`config.mk`:
```
export PLATFORM = asap7
export DESIGN_NAME = instr_encoder
export DESIGN_NICKNAME = d
export VERILOG_FILES = /design/src/rtl/instr_encoder.sv
export SDC_FILE = /design/constraint.sdc
export NUM_CORES = 1
export LEC_CHECK = 0
export BUFFER_PORTS_ARGS = -buffer_cell BUFx3_ASAP7_75t_R
export CORE_ASPECT_RATIO = 0.7
export CORE_MARGIN = 0.5
export CORE_UTILIZATION = 59
export CORNER = BC
export DETAILED_ROUTE_END_ITERATION = 10
export GPL_ROUTABILITY_DRIVEN = 0
export PLACE_DENSITY = 0.93
export SLEW_MARGIN = 10
export SYNTH_ARGS = -nofsm -noshare
export SYNTH_HDL_FRONTEND = slang
export SYNTH_SLANG_ARGS = --single-unit
export TNS_END_PERCENT = 5
```
`constraint.sdc`:
```
# times in ps, capacitances in fF
create_clock -name clk -period 510 [get_ports clk]
set_clock_uncertainty 20 [all_clocks]
set_input_delay 51 -clock clk [delete_from_list [all_inputs] [get_ports clk]]
set_output_delay 51 -clock clk [all_outputs]
set_load 3 [all_outputs]
```
`src/rtl/instr_encoder.sv`:
```
// Packs decoded instruction field tuples into 32-bit words and streams them
// into instruction memory through a registered write port.
module instr_encoder #(
  parameter int ADDR_W = 8
) (
  input  logic              clk,
  input  logic              rst_n,
  input  logic              start,
  input  logic [ADDR_W-1:0] base_addr,
  input  logic [ADDR_W-1:0] num_instr,
  input  logic              in_valid,
  output logic              in_ready,
  input  logic              in_I,
  input  logic              in_S,
  input  logic [5:0]        in_opcode,
  input  logic [3:0]        in_rn,
  input  logic [3:0]        in_rd,
  input  logic [3:0]        in_rm,
  input  logic              in_shift,
  input  logic [4:0]        in_shift_imm,
  input  logic [15:0]       in_imm,
  output logic              wr_en,
  output logic [ADDR_W-1:0] wr_addr,
  output logic [31:0]       wr_data,
  output logic              busy,
  output logic              done,
  output logic              err,
  output logic [ADDR_W-1:0] err_count,
  output logic [ADDR_W-1:0] written_count
);

  localparam logic [ADDR_W-1:0] ONE = {{(ADDR_W-1){1'b0}}, 1'b1};

  typedef enum logic [1:0] {IDLE, LOAD, DRAIN, DONE} state_t;

  state_t            state_reg, state_next;
  logic [ADDR_W-1:0] addr_reg;
  logic [ADDR_W-1:0] remaining_reg;
  logic [ADDR_W-1:0] err_count_reg;
  logic [ADDR_W-1:0] written_count_reg;
  logic [ADDR_W-1:0] wr_addr_reg;
  logic [31:0]       wr_data_reg;
  logic              wr_en_reg;
  logic              err_reg;

  logic        transfer;
  logic        illegal;
  logic [31:0] packed_word;

  always_comb begin
    packed_word        = '0;
    packed_word[31]    = in_I;
    packed_word[30]    = in_S;
    packed_word[29:24] = in_opcode;
    packed_word[23:20] = in_rn;
    if (in_opcode[5:4] == 2'b00) packed_word[19:16] = in_rd;
    if (in_I) packed_word[15:0] = in_imm;
    else      packed_word[15:0] = {in_shift, in_shift_imm, 6'b000000, in_rm};
  end

  // Non-ALU ops reuse the rd field for rn, and memory ops cannot set flags.
  assign illegal = ((in_opcode[5:4] != 2'b00) && (in_rd != in_rn)) ||
                   ((in_opcode[5:4] == 2'b11) && in_S);

  assign transfer = in_valid && in_ready;

  always_ff @(posedge clk or negedge rst_n) begin
    if (!rst_n) state_reg <= IDLE;
    else        state_reg <= state_next;
  end

  always_comb begin
    state_next = state_reg;
    in_ready   = 1'b0;
    busy       = 1'b0;
    done       = 1'b0;
    case (state_reg)
      IDLE: begin
        if (start) state_next = (num_instr != '0) ? LOAD : DONE;
      end
      LOAD: begin
        busy     = 1'b1;
        in_ready = (remaining_reg != '0);
        if (remaining_reg == '0 || (transfer && remaining_reg == ONE))
          state_next = DRAIN;
      end
      DRAIN: begin
        busy       = 1'b1;
        state_next = DONE;
      end
      DONE: begin
        done       = 1'b1;
        state_next = IDLE;
      end
      default: state_next = IDLE;
    endcase
  end

  always_ff @(posedge clk or negedge rst_n) begin
    if (!rst_n) begin
      addr_reg          <= '0;
      remaining_reg     <= '0;
      err_count_reg     <= '0;
      written_count_reg <= '0;
      wr_addr_reg       <= '0;
      wr_data_reg       <= '0;
      wr_en_reg         <= 1'b0;
      err_reg           <= 1'b0;
    end else begin
      wr_en_reg <= 1'b0;
      if (wr_en_reg) written_count_reg <= written_count_reg + ONE;
      if (state_reg == IDLE && start) begin
        addr_reg          <= base_addr;
        remaining_reg     <= num_instr;
        err_reg           <= 1'b0;
        err_count_reg     <= '0;
        written_count_reg <= '0;
      end
      if (transfer) begin
        remaining_reg <= remaining_reg - ONE;
        if (illegal) begin
          err_reg       <= 1'b1;
          err_count_reg <= err_count_reg + ONE;
        end else begin
          wr_en_reg   <= 1'b1;
          wr_addr_reg <= addr_reg;
          wr_data_reg <= packed_word;
          addr_reg    <= addr_reg + ONE;
        end
      end
    end
  end

  assign wr_en         = wr_en_reg;
  assign wr_addr       = wr_addr_reg;
  assign wr_data       = wr_data_reg;
  assign err           = err_reg;
  assign err_count     = err_count_reg;
  assign written_count = written_count_reg;

endmodule

```
# Word level (Yosys, flattened, before mapping)
# Index checks and enable logic that the tools add are counted.
# Widths: inputs -> output; s select.
[classes]
add_sub_neg = 4
mul = 0
div_mod_pow = 0
order_cmp = 0
n_eq_ne = 8
shifts = 0
muxes = 24
bitwise_logic = 1
reduce_logical = 18
[op_table]
columns = ["operator", "n"]
rows = [
  ["$mux 8", 10],
  ["$add 8x1->8 const B", 3],
  ["$mux 16", 1],
  ["$reduce_bool 8->1", 2],
  ["$eq 8x1->1 const B", 1],
  ["$logic_not 8->1", 1],
  ["$mux 1", 8],
  ["$pmux 2 s4", 1],
  ["$sub 8x1->8 const B", 1],
  ["$eq 2x2->1 const B", 3],
  ["$mux 2", 3],
  ["$reduce_bool 2->1", 3],
  ["$logic_and 1x1->1", 5],
  ["$logic_not 2->1", 2],
  ["$mux 4", 1],
  ["$ne 2x2->1 const B", 2],
  ["$ne 4x4->1", 1],
  ["$reduce_and 2->1", 2],
  ["$eq 2x1->1 const B", 1],
  ["$logic_or 1x1->1", 2],
  ["$reduce_or 2->1", 1],
  ["$not 1->1", 1],
]
[totals]
register_bits = 76
latch_bits = 0
ram_bits = 0
romBits = 0
output_inout_bits = 61
word_cells = 64
mem_count = 0

# Longest topological paths before layout
# Gate-level depths: netlist of the first run.
[depth]
ltp_word = 7
mapped_depth = 9
depth_no_buf = 6

# Least setup slack after synthesis of the first run
# Ideal clock, no wire load.
[synth_path]
path_kind = "input to register"
from = "input port in_rn[0]"
to = "register addr_reg[2]"
t_arrival_ps = 199.2
path_slack_ps = 276.1
stages = 8
path_buffers = 2
path_cell_list = "XOR2x2 OR5x1 AO221x1 BUFx6f INVx5 BUFx6f AO32x1 AO211x2"
[synth_via]
elab_chain_len = 5
[synth_lines]
columns = ["item", "line", "source"]
rows = [
  ["start, declared", "16", "input logic [3:0] in_rn,"],
  ["$ne 4x4->1", "62", "assign illegal = ((in_opcode[5:4] != 2'b00) && (in_rd != in_rn)) ||"],
  ["$logic_and 1x1->1", "62", ""],
  ["$logic_or 1x1->1", "62", ""],
  ["$mux 8", "121", "if (illegal) begin"],
  ["$mux 8", "119", "if (transfer) begin"],
  ["end signal, assigned", "113", "addr_reg <= base_addr;"],
  ["end signal, assigned", "128", "addr_reg <= addr_reg + ONE;"],
  ["end, declared", "37", "logic [ADDR_W-1:0] addr_reg;"],
]
# Every way passes these cells.
# A chain may end at the register's enable or synchronous reset.

# Final worst setup path of the first run
[layout_path]
from = "register remaining_reg[0]"
to = "output port in_ready"
[layout_via]
elab_chain_len = 2
[layout_lines]
columns = ["item", "line", "source"]
rows = [
  ["start, declared", "38", "logic [ADDR_W-1:0] remaining_reg;"],
  ["start signal, assigned", "114", "remaining_reg <= num_instr;"],
  ["start signal, assigned", "120", "remaining_reg <= remaining_reg - ONE;"],
  ["$reduce_bool 8->1", "83", "in_ready = (remaining_reg != '0);"],
  ["$mux 1", "77", "case (state_reg)"],
  ["end, declared", "12", "output logic in_ready,"],
]
# Every way passes these cells.

==> results of run 1 <==
-- repair_timing --
action                                  in CTS  in global routing
endpoints found under the setup margin       0                  0
endpoints found under the hold margin        8                  1
hold buffers                                 8                  1
-- cells by family after synthesis --
| group | Yosys count | synth area share |
|---|---|---|
| AOI/OAI and AO/OA | 109 | 0.2024 |
| xor gates and xnor gates | 14 | 0.03685 |
| buffers and inverters | 118 | 0.1036 |
| DFF | 76 | 0.4728 |
| other | 1 | 0.0007179 |
| and+or+nand+nor | 122 | 0.1835 |
-- power by group through the flow --
stage	Clock, mW	Combinational [mW]	Sequential (mW)
6_report	0.143	0.541	0.417
5_1_grt	0.151	0.559	0.422
4_1_cts	0.144	0.539	0.416
3_5_place_dp	0	0.534	0.421
3_3_place_gp	0	0.527	0.419
2_1_floorplan	0	0.403	0.399
-- worst register-to-register path: cells and delay by family, from the launching register on --
family / cells / stage delay (ps)
flops: 1 / 64
buf+inv: 1 / 24
simple gates: 1 / 69
compound gates: 3 / 92
-- cells in the mapped netlist (all sizes together) --
cell type,instances,area [um^2]
OR3,9,0.8019
AOI21,11,1.283
AND3,32,2.799
DFFASRHQN,76,28.81
AO32,19,2.216
AND5,1,0.1166
OA211,14,1.633
AND4,5,0.5249
OAI21,4,0.4666
AOI211,2,0.3499
NOR2,6,0.5249
AO222,1,0.1750
OAI22,1,0.1458
XNOR2,9,1.443
NAND3,2,0.3208
OR2,9,0.7873
INV,95,4.228
OR4,10,1.021
AO221,3,0.4374
OR5,3,0.3499
XOR2,5,0.8019
AO211,4,0.9331
AND2,20,1.750
OA21,16,1.633
AO21,34,3.062
NAND2,25,2.187
TIEHI,1,0.04374
BUF,23,2.085
-- worst paths after layout --
kind | to | slack (ps)
worst max-delay path | in_ready | 227
worst min-delay path | wr_data[14]$_DFFE_PN0P_ | -3
worst max register to register | remaining_reg[2]$_DFFE_PN0P_ | 237
worst min register to register | wr_data[13]$_DFFE_PN0P_ | 19
max in group asynchronous | state_reg[0]$_DFFE_PN0P_ | 403
min in group clk | wr_data[4]$_DFFE_PN0P_ | 3
-- cell type report --
| class | instances | share of cell area |
|---|---|---|
| sequential | 76 | 0.3745 |
| multi-input combinational | 245 | 0.3349 |
| timing repair buffer | 132 | 0.1484 |
| inverter | 95 | 0.05497 |
| tie | 76 | 0.04321 |
| tap | 62 | 0.02350 |
| clock buffer | 10 | 0.01497 |
| clock inverter | 5 | 0.005497 |
-- metrics by stage --
step                  util  area, um^2  worst slack [ps]  hold slack [ps]
global route        0.7598       76.92             221.0           0.1624
global placement    0.7378       74.69             243.2            18.89
floorplan                -       64.21             276.1            14.10
CTS                 0.7591       76.85             227.6           0.5585
finish              0.7598       76.92             227.0           -2.778
detailed placement  0.7378       74.69             240.2            19.33
-- routing by layer --
metal / share of wire / global-route usage / vias to the layer above / wire length (um)
M7: 0 / 0 / - / 0
M6: 0 / 0 / 0 / 0
M5: 0.034 / 0.03590 / 0 / 44
M4: 0.17 / 0.04359 / 66 / 217
M3: 0.45 / 0.2295 / 473 / 570
M2: 0.35 / 0.3156 / 2562 / 444
M1: - / - / 1779 / -
-- cells in the final DEF, fill, tap and decap left out, drive strengths merged --
cell and count:
OA21 16, AO222 1, AO21 34, OR3 9
AND4 5, TIEHI 76, AND5 1, XOR2 5
OR2 9, OAI22 1, XNOR2 9, AO32 19
AOI211 2, NAND3 2, INV 100, NOR2 6
DFFASRHQN 76, AO211 4, OA211 14, AOI21 11
OR4 10, AND2 20, OAI21 4, OR5 3
NAND2 25, AND3 32, AO221 3, BUF 142
==> flow_summary.ini, run 1 <==
[die]
die_w_um = 13.15
die_h_um = 9.502
rows = 31
start_util = 0.6018
num_io_pins = 123
die-area_um2 = 124.9
core_area_um2 = 101.2

[pwr]
switching_share = 0.3924
intPower_uw = 668.9
seqPwrFrac = 0.379
finalPower_mw = 1.101
clkPwrFrac = 0.130
p_sw_uw = 432.0
total_leakage_power_nw = 39.55
ir_drop_mv = 3.797
p_comb_frac = 0.491
power-per-cell-area_nw_per_um2 = 14310

[setup_path]
setup.worst_path.class = register to output port
startpoint_type = register
crit_path_max_incr_delay_ps = 59
slowest_stage = DFFASRHQNx1
cp.required_ps = 439
cp_max_fo = 11
reg2reg_depth = 5
critPathLaunch = remaining_reg[0]$_DFFE_PN0P_
worstPathArrival_ps = 212
endpoint_kind = output port
r2r-start = state_reg[0]$_DFFE_PN0P_
cp_top_family = simple AND/OR/NAND/NOR gates
critPathBufInv = 1
path_depth = 4
crit_path_cell_trace = AND4x2, NAND2x1, AND3x1, BUFx3

[cts]
cts_setup_buffers = 0
clk_path_buf_depth = 2
cts_tree = built
cts_buffers = 9
clkTransAtPathRegs_ps = 18
cts_resized = 0
cts.htree.levels = 3
cts.sink_count = 76
clock_latency_ps = 47
clock_tree.root_cell = BUFx4

[placed_design]
post-place-cells = 677
hpwl_um = 937.2
io_buffer_count = 122

[synthesis]
ys_warn_count = 1
ys_seq_area_frac = 0.4728
synth_cells = 440
syn-cell-area_um2 = 60.93
syn_area_per_cell_um2 = 0.1385
yosys_register_bits = 76
synth_cell_types = 35

[route]
vias = 4880
wire_per_inst_um = 1.820
dr.first_iter.drc_count = 171
wl_um = 1276
firstDrtPassIters = 4
ant_nets = 0
route.detailed.drc = 0
via_per_inst = 6.961

[sta]
final_max_slew_viol_count = 0
fin_crit_sh = 0.5550
relSlewSlack = 0.2507
tightestPinTransition_ps = 239.8
rsz0062_at_grt = false
fin_crit_ps = 283.0
setup_viol = 0
hold_viol = 2
max_freq_mhz = 3533
fin_setup_tns_ps = 0
holdWs_ps = -2.778

[global_routing]
grt_max_degree = 77
grt_first_pass_wirelength_um = 2031
grt_pass1_vias = 4282
grt_overflow = 0
grt_use_total = 0.1265

[final_layout]
diodes = 0
instances_no_fill = 701
final_nets = 697
synthToLayoutAreaGrowth_pct = 26.25
largest_reg_flops = 32
filler_cell_count = 479
multi_input_area_um2 = 25.76
ff_latch_area_um2 = 28.81
final_layout_size_suffix_gt1_frac = 0.3678

[worst_hold_path]
hp-class = input port to asynchronous set/reset pin

[job]
drv_cap = 0

[outcome]
outcome = finished with violations
violations = negative hold slack
Power figures use the tool's default switching activity.
==> run 2, diff against run 1 <==
--- a/config.mk
+++ b/config.mk
@@ -8,11 +8,11 @@
 export BUFFER_PORTS_ARGS = -buffer_cell BUFx3_ASAP7_75t_R
 export CORE_ASPECT_RATIO = 0.7
 export CORE_MARGIN = 0.5
-export CORE_UTILIZATION = 59
+export CORE_UTILIZATION = 54
 export CORNER = BC
 export DETAILED_ROUTE_END_ITERATION = 10
 export GPL_ROUTABILITY_DRIVEN = 0
-export PLACE_DENSITY = 0.93
+export PLACE_DENSITY = 0.87
 export SLEW_MARGIN = 10
 export SYNTH_ARGS = -nofsm -noshare
 export SYNTH_HDL_FRONTEND = slang
==> constraint.sdc (replaced) <==
# times in ps, capacitances in fF
create_clock -name clk -period 280 [get_ports clk]
set_clock_uncertainty 20 [all_clocks]
set_input_delay 28 -clock clk [delete_from_list [all_inputs] [get_ports clk]]
set_output_delay 28 -clock clk [all_outputs]
set_load 3 [all_outputs]
==> run 2 against run 1 <==
Compared with the run above: design area grew 12%; combinational power grew 110%; largest cell class unchanged; sequential power grew 78%; the flow still finishes with violations (negative hold slack); core utilization grew 2.8 points; die area grew 8.4%; sequential share of layout area shrank 4.0 points.
==> flow_summary.ini, run 2 (synthesized netlist as in run 1, its figures left out) <==
[setup_path]
critPathBufInv = 3
cp.required_ps = 295
startpoint_type = register
crit_path_cell_trace = AND4x2, AO221x1, INVx5, OA211x2, BUFx2, AOI21x1, BUFx2
setup.worst_path.class = register to register
cp_top_family = compound AO/OA/AOI/OAI gates
slowest_stage = DFFASRHQNx1
crit_path_max_incr_delay_ps = 51
cp_max_fo = 26
cpMostUsedCell = BUFx2
endpoint_kind = register
worstPathArrival_ps = 279

[final_layout]
diodes = 0
largest_reg_flops = 32
final_layout_size_suffix_gt1_frac = 0.4698
filler_cell_count = 477
layout_common_cells = BUFx3 (129), BUFx2 (125), INVx1 (93), DFFASRHQNx1 (76), TIEHIx1 (76)
layout_commonest_cell = BUFx3
final_nets = 820
synthToLayoutAreaGrowth_pct = 41.21

[route]
vias = 5555
firstDrtPassIters = 4
route.detailed.drc = 0
ant_nets = 0
wl_um = 1458
via_per_inst = 6.725
wire_per_inst_um = 1.765
dr.first_iter.drc_count = 119

[cts]
clock_latency_ps = 48
cts.sink_count = 76
clock_tree.root_cell = BUFx4
clk_path_buf_depth = 2
cts_buffers = 9
cts.htree.levels = 3
clkTransAtPathRegs_ps = 19
cts_setup_buffers = 0
cts_tree = built

[die]
core_area_um2 = 109.2
num_io_pins = 123
die_w_um = 13.70
rows = 32
die_h_um = 9.887
start_util = 0.5581
die-area_um2 = 135.4

[pwr]
p_comb_frac = 0.524
power-per-cell-area_nw_per_um2 = 24590
intPower_mw = 1.294
p_sw_uw = 821.2
finalPower_mw = 2.115
clkPwrFrac = 0.125
ir_drop_mv = 5.905
seqPwrFrac = 0.350
switching_share = 0.3882
total_leakage_power_nw = 45.55

[global_routing]
grt_use_total = 0.1321
grt_max_degree = 77
grt_overflow = 0
grt_pass1_vias = 5130
grt_first_pass_wirelength_um = 2339

[outcome]
violations = negative hold slack
outcome = finished with violations

[sta]
setup_viol = 0
hold_viol = 4
relSlewSlack = 0.3063
max_freq_mhz = 3788
fin_crit_ps = 264.0
fin_setup_tns_ps = 0
rsz0062_at_grt = false
fin_crit_sh = 0.9429
tightestPinTransition_ps = 222.0
final_max_slew_viol_count = 0
holdWs_ps = -4.675

[worst_hold_path]
hp-class = input port to asynchronous set/reset pin

[job]
drv_cap = 0

[placed_design]
io_buffer_count = 122
hpwl_um = 917.2
## run 2: worst register-to-register path, stage by stage (launching register included)
cell         delay (ps)
DFFASRHQNx1          51
AND4x2               39
AO221x1              41
INVx5                21
OA211x2              39
BUFx2                15
AOI21x1               9
BUFx2                16
## run 2: power groups by stage
| stage | combinational, mW | clock [mW] | sequential [mW] |
|---|---|---|---|
| global route | 1.15 | 0.275 | 0.748 |
| CTS | 1.10 | 0.265 | 0.738 |
| global placement | 1.00 | 0 | 0.745 |
| floorplan | 0.734 | 0 | 0.727 |
| detailed placement | 1.01 | 0 | 0.749 |
| finish | 1.11 | 0.265 | 0.741 |
## run 2: final cells by class
type / count / area, um^2 / share of cell area
Sequential cell: 76 / 28.81 / 0.3349
Clock inverter: 5 / 0.4374 / 0.005084
Timing Repair Buffer: 254 / 20.40 / 0.2371
Tap cell: 64 / 1.866 / 0.02169
Clock buffer: 10 / 1.152 / 0.01339
Multi-Input combinational cell: 245 / 25.76 / 0.2994
Inverter: 95 / 4.228 / 0.04914
Timing Repair inverter: 1 / 0.05832 / 0.0006779
Tie cell: 76 / 3.324 / 0.03864
## run 2: stage by stage
step,cell area (um^2),utilization,cells,worst slack [ps]
detailed placement,75.28,0.6895,685,32.56
CTS,85.91,0.7869,824,11.87
global route,86.04,0.7881,826,11.86
finish,86.04,0.7881,826,15.99
global placement,75.28,0.6895,685,31.69
floorplan,64.21,-,515,46.75
## run 2: timing repair
action	4_1_cts	5_1_grt
hold buffers	124	1
endpoints found under the setup margin	0	9
resized for setup	0	0
endpoints found under the hold margin	97	5
## run 2: path summary, 6_finish.rpt
path                                                 to  slack (ps)  cells past startpoint                         start
max                             wr_data[12]$_DFFE_PN0P_          16                      7  remaining_reg[2]$_DFFE_PN0P_
min                             wr_data[10]$_DFFE_PN0P_          -5                      3                         rst_n
max reg2reg                     wr_data[12]$_DFFE_PN0P_          16                      7  remaining_reg[2]$_DFFE_PN0P_
min reg2reg                      err_count[7]$_DFF_PN0_          28                      1        err_count[7]$_DFF_PN0_
min in group clk           remaining_reg[2]$_DFFE_PN0P_           2                      4                  num_instr[2]
max in group asynchronous       wr_data[23]$_DFFE_PN0P_         180                      3                         rst_n
## run 2: per-layer routing
layer | track usage | routed length (um) | part of all wire
M5 | 0.03652 | 56 | 0.038
M7 | 0 | 0 | 0
M3 | 0.2721 | 734 | 0.50
M6 | 0 | 0 | 0
M2 | 0.2937 | 470 | 0.32
M4 | 0.04407 | 196 | 0.13
==> run 3, diff against run 2 <==
--- a/config.mk
+++ b/config.mk
@@ -8,11 +8,11 @@
 export BUFFER_PORTS_ARGS = -buffer_cell BUFx3_ASAP7_75t_R
 export CORE_ASPECT_RATIO = 0.7
 export CORE_MARGIN = 0.5
-export CORE_UTILIZATION = 54
+export CORE_UTILIZATION = 59
 export CORNER = BC
 export DETAILED_ROUTE_END_ITERATION = 10
 export GPL_ROUTABILITY_DRIVEN = 0
-export PLACE_DENSITY = 0.87
+export PLACE_DENSITY = 0.93
 export SLEW_MARGIN = 10
 export SYNTH_ARGS = -nofsm -noshare
 export SYNTH_HDL_FRONTEND = slang
==> constraint.sdc (replaced) <==
# times in ps, capacitances in fF
create_clock -name clk -period 310 [get_ports clk]
set_clock_uncertainty 20 [all_clocks]
set_input_delay 31 -clock clk [delete_from_list [all_inputs] [get_ports clk]]
set_output_delay 31 -clock clk [all_outputs]
set_load 3 [all_outputs]
==> run 3 against run 2 <==
Compared with the run above: critical path type unchanged; sequential cell count unchanged; critical endpoint is now wr_data[10]$_DFFE_PN0P_; sequential share of layout area up 0.87 points; non-clock buffer count down 28; count of clock-buffer cells in the layout up 3; cell count down 3.6%; the flow still finishes with violations (negative hold slack); via count up 0.18%.
==> flow_summary.ini, run 3 (synthesized netlist as in run 1, its figures left out) <==
[die]
die_h_um = 9.502
num_io_pins = 123
die_w_um = 13.15
core_area_um2 = 101.2
die-area_um2 = 124.9
rows = 31
start_util = 0.6018

[sta]
relSlewSlack = 0.2171
hold_viol = 5
fin_crit_ps = 292.3
max_freq_mhz = 3421
fin_setup_tns_ps = 0
fin_crit_sh = 0.9429
tightestPinTransition_ps = 250.5
setup_viol = 0
final_max_slew_viol_count = 0
rsz0062_at_grt = false
holdWs_ps = -3.918

[final_layout]
layout_common_cells = BUFx3 (125), BUFx2 (104), INVx1 (93), DFFASRHQNx1 (76), TIEHIx1 (76)
ff_latch_area_um2 = 28.81
final_nets = 791
final_area_um2 = 83.85
synthToLayoutAreaGrowth_pct = 37.62
multi_input_area_um2 = 25.76
final_layout_size_suffix_gt1_frac = 0.4496
largest_reg_flops = 32
diodes = 0
filler_cell_count = 406
layout_commonest_cell = BUFx3

[placed_design]
place_area_um2 = 74.87
io_buffer_count = 122
hpwl_um = 964.3

[route]
wl_um = 1582
route.detailed.drc = 0
wire_per_inst_um = 1.987
vias = 5565
firstDrtPassIters = 3
ant_nets = 0
via_per_inst = 6.991
dr.first_iter.drc_count = 89

[cts]
clkTransAtPathRegs_ps = 19
cts.sink_count = 76
clock_tree.root_cell = BUFx4
cts_tree = built
cts.htree.levels = 3
cts_setup_buffers = 0
clock_latency_ps = 47
cts_buffers = 9
clk_path_buf_depth = 2

[setup_path]
cp_max_fo = 52
critPathBufInv = 3
endpoint_kind = register
crit_path_cell_trace = AND4x2, AO221x1, INVx5, OA211x2, BUFx2, AOI21x1, BUFx2
cp.required_ps = 324
cp_top_family = compound AO/OA/AOI/OAI gates
setup.worst_path.class = register to register
crit_path_max_incr_delay_ps = 60
startpoint_type = register
slowest_stage = DFFASRHQNx1
cpMostUsedCell = BUFx2
worstPathArrival_ps = 306

[global_routing]
grt_pass1_vias = 5159
grt_use_total = 0.1588
grt_max_degree = 77
grt_overflow = 0
grt_first_pass_wirelength_um = 2506

[job]
drv_cap = 0

[pwr]
power-per-cell-area_nw_per_um2 = 22560
ir_drop_mv = 5.802
total_leakage_power_nw = 44.05

[worst_hold_path]
hp-class = input port to asynchronous set/reset pin

[outcome]
violations = negative hold slack
outcome = finished with violations
## run 3: cell types whose count changed in the layout (fill, tap and decap cells not counted)
cell	delta
BUFx3	-4
BUFx2	-21
INVx2	-1
INVx5	-1
INVx4	-1
## run 3: routing by layer
metal | up-vias | track usage | wire, um
M1 | 1968 | - | -
M2 | 2928 | 0.3499 | 481
M3 | 605 | 0.3368 | 802
M4 | 64 | 0.05143 | 254
M5 | 0 | 0.03660 | 43
M6 | 0 | 0 | 0
M7 | - | 0 | 0
## run 3: where the power goes
| part | switching [mW] | internal [mW] | total [mW] | leakage, nW |
|---|---|---|---|---|
| logic | 0.481 | 0.481 | 0.962 | 34.2 |
| registers | 0.129 | 0.558 | 0.687 | 8.62 |
| clock network | 0.133 | 0.109 | 0.242 | 1.22 |
| total | 0.743 | 1.15 | 1.89 | 44.0 |
## run 3: final timing paths
check	startpoint	to	slack, ps	cells after the start
setup / recovery	remaining_reg[0]$_DFFE_PN0P_	wr_data[10]$_DFFE_PN0P_	18	7
hold / removal	rst_n	wr_data[14]$_DFFE_PN0P_	-4	3
setup reg to reg	remaining_reg[0]$_DFFE_PN0P_	wr_data[10]$_DFFE_PN0P_	18	7
hold reg to reg	wr_data[14]$_DFFE_PN0P_	wr_data[14]$_DFFE_PN0P_	20	1
max in group asynchronous	rst_n	state_reg[1]$_DFFE_PN0P_	198	3
min in group clk	base_addr[7]	addr_reg[7]$_DFF_PN0_	0.9	5
## run 3: per-stage QoR
stage	worst slack, ps	instances	hold slack, ps	util	total power, mW
4_1_cts	31.66	795	0.6422	0.8275	1.865
3_3_place_gp	58.08	679	19.18	0.7395	1.560
5_1_grt	16.88	796	0.4752	0.8282	1.938
2_1_floorplan	76.75	515	-5.904	-	1.320
6_report	17.70	796	-3.918	0.8282	1.892
3_5_place_dp	54.90	679	19.88	0.7395	1.579
## run 3: area by class of cell
cell class / count / area share
clock inverter: 3 / 0.002956
tie: 76 / 0.03965
sequential: 76 / 0.3436
tap: 62 / 0.02156
clock buffer: 13 / 0.01634
multi-input combinational: 245 / 0.3073
inverter: 95 / 0.05043
timing repair buffer: 226 / 0.2182
## run 3: what timing repair did
item / in CTS / in global routing
hold buffers: 100 / 1
gates resized for setup: 0 / 0
hold endpoints to repair: 58 / 1
endpoints found under the setup margin: 0 / 0
## run 3: worst reg2reg max path, stage by stage, from the launching register on
cell	delay (ps)
DFFASRHQNx1	60
AND4x2	43
AO221x1	36
INVx5	24
OA211x2	54
BUFx2	16
AOI21x1	10
BUFx2	17
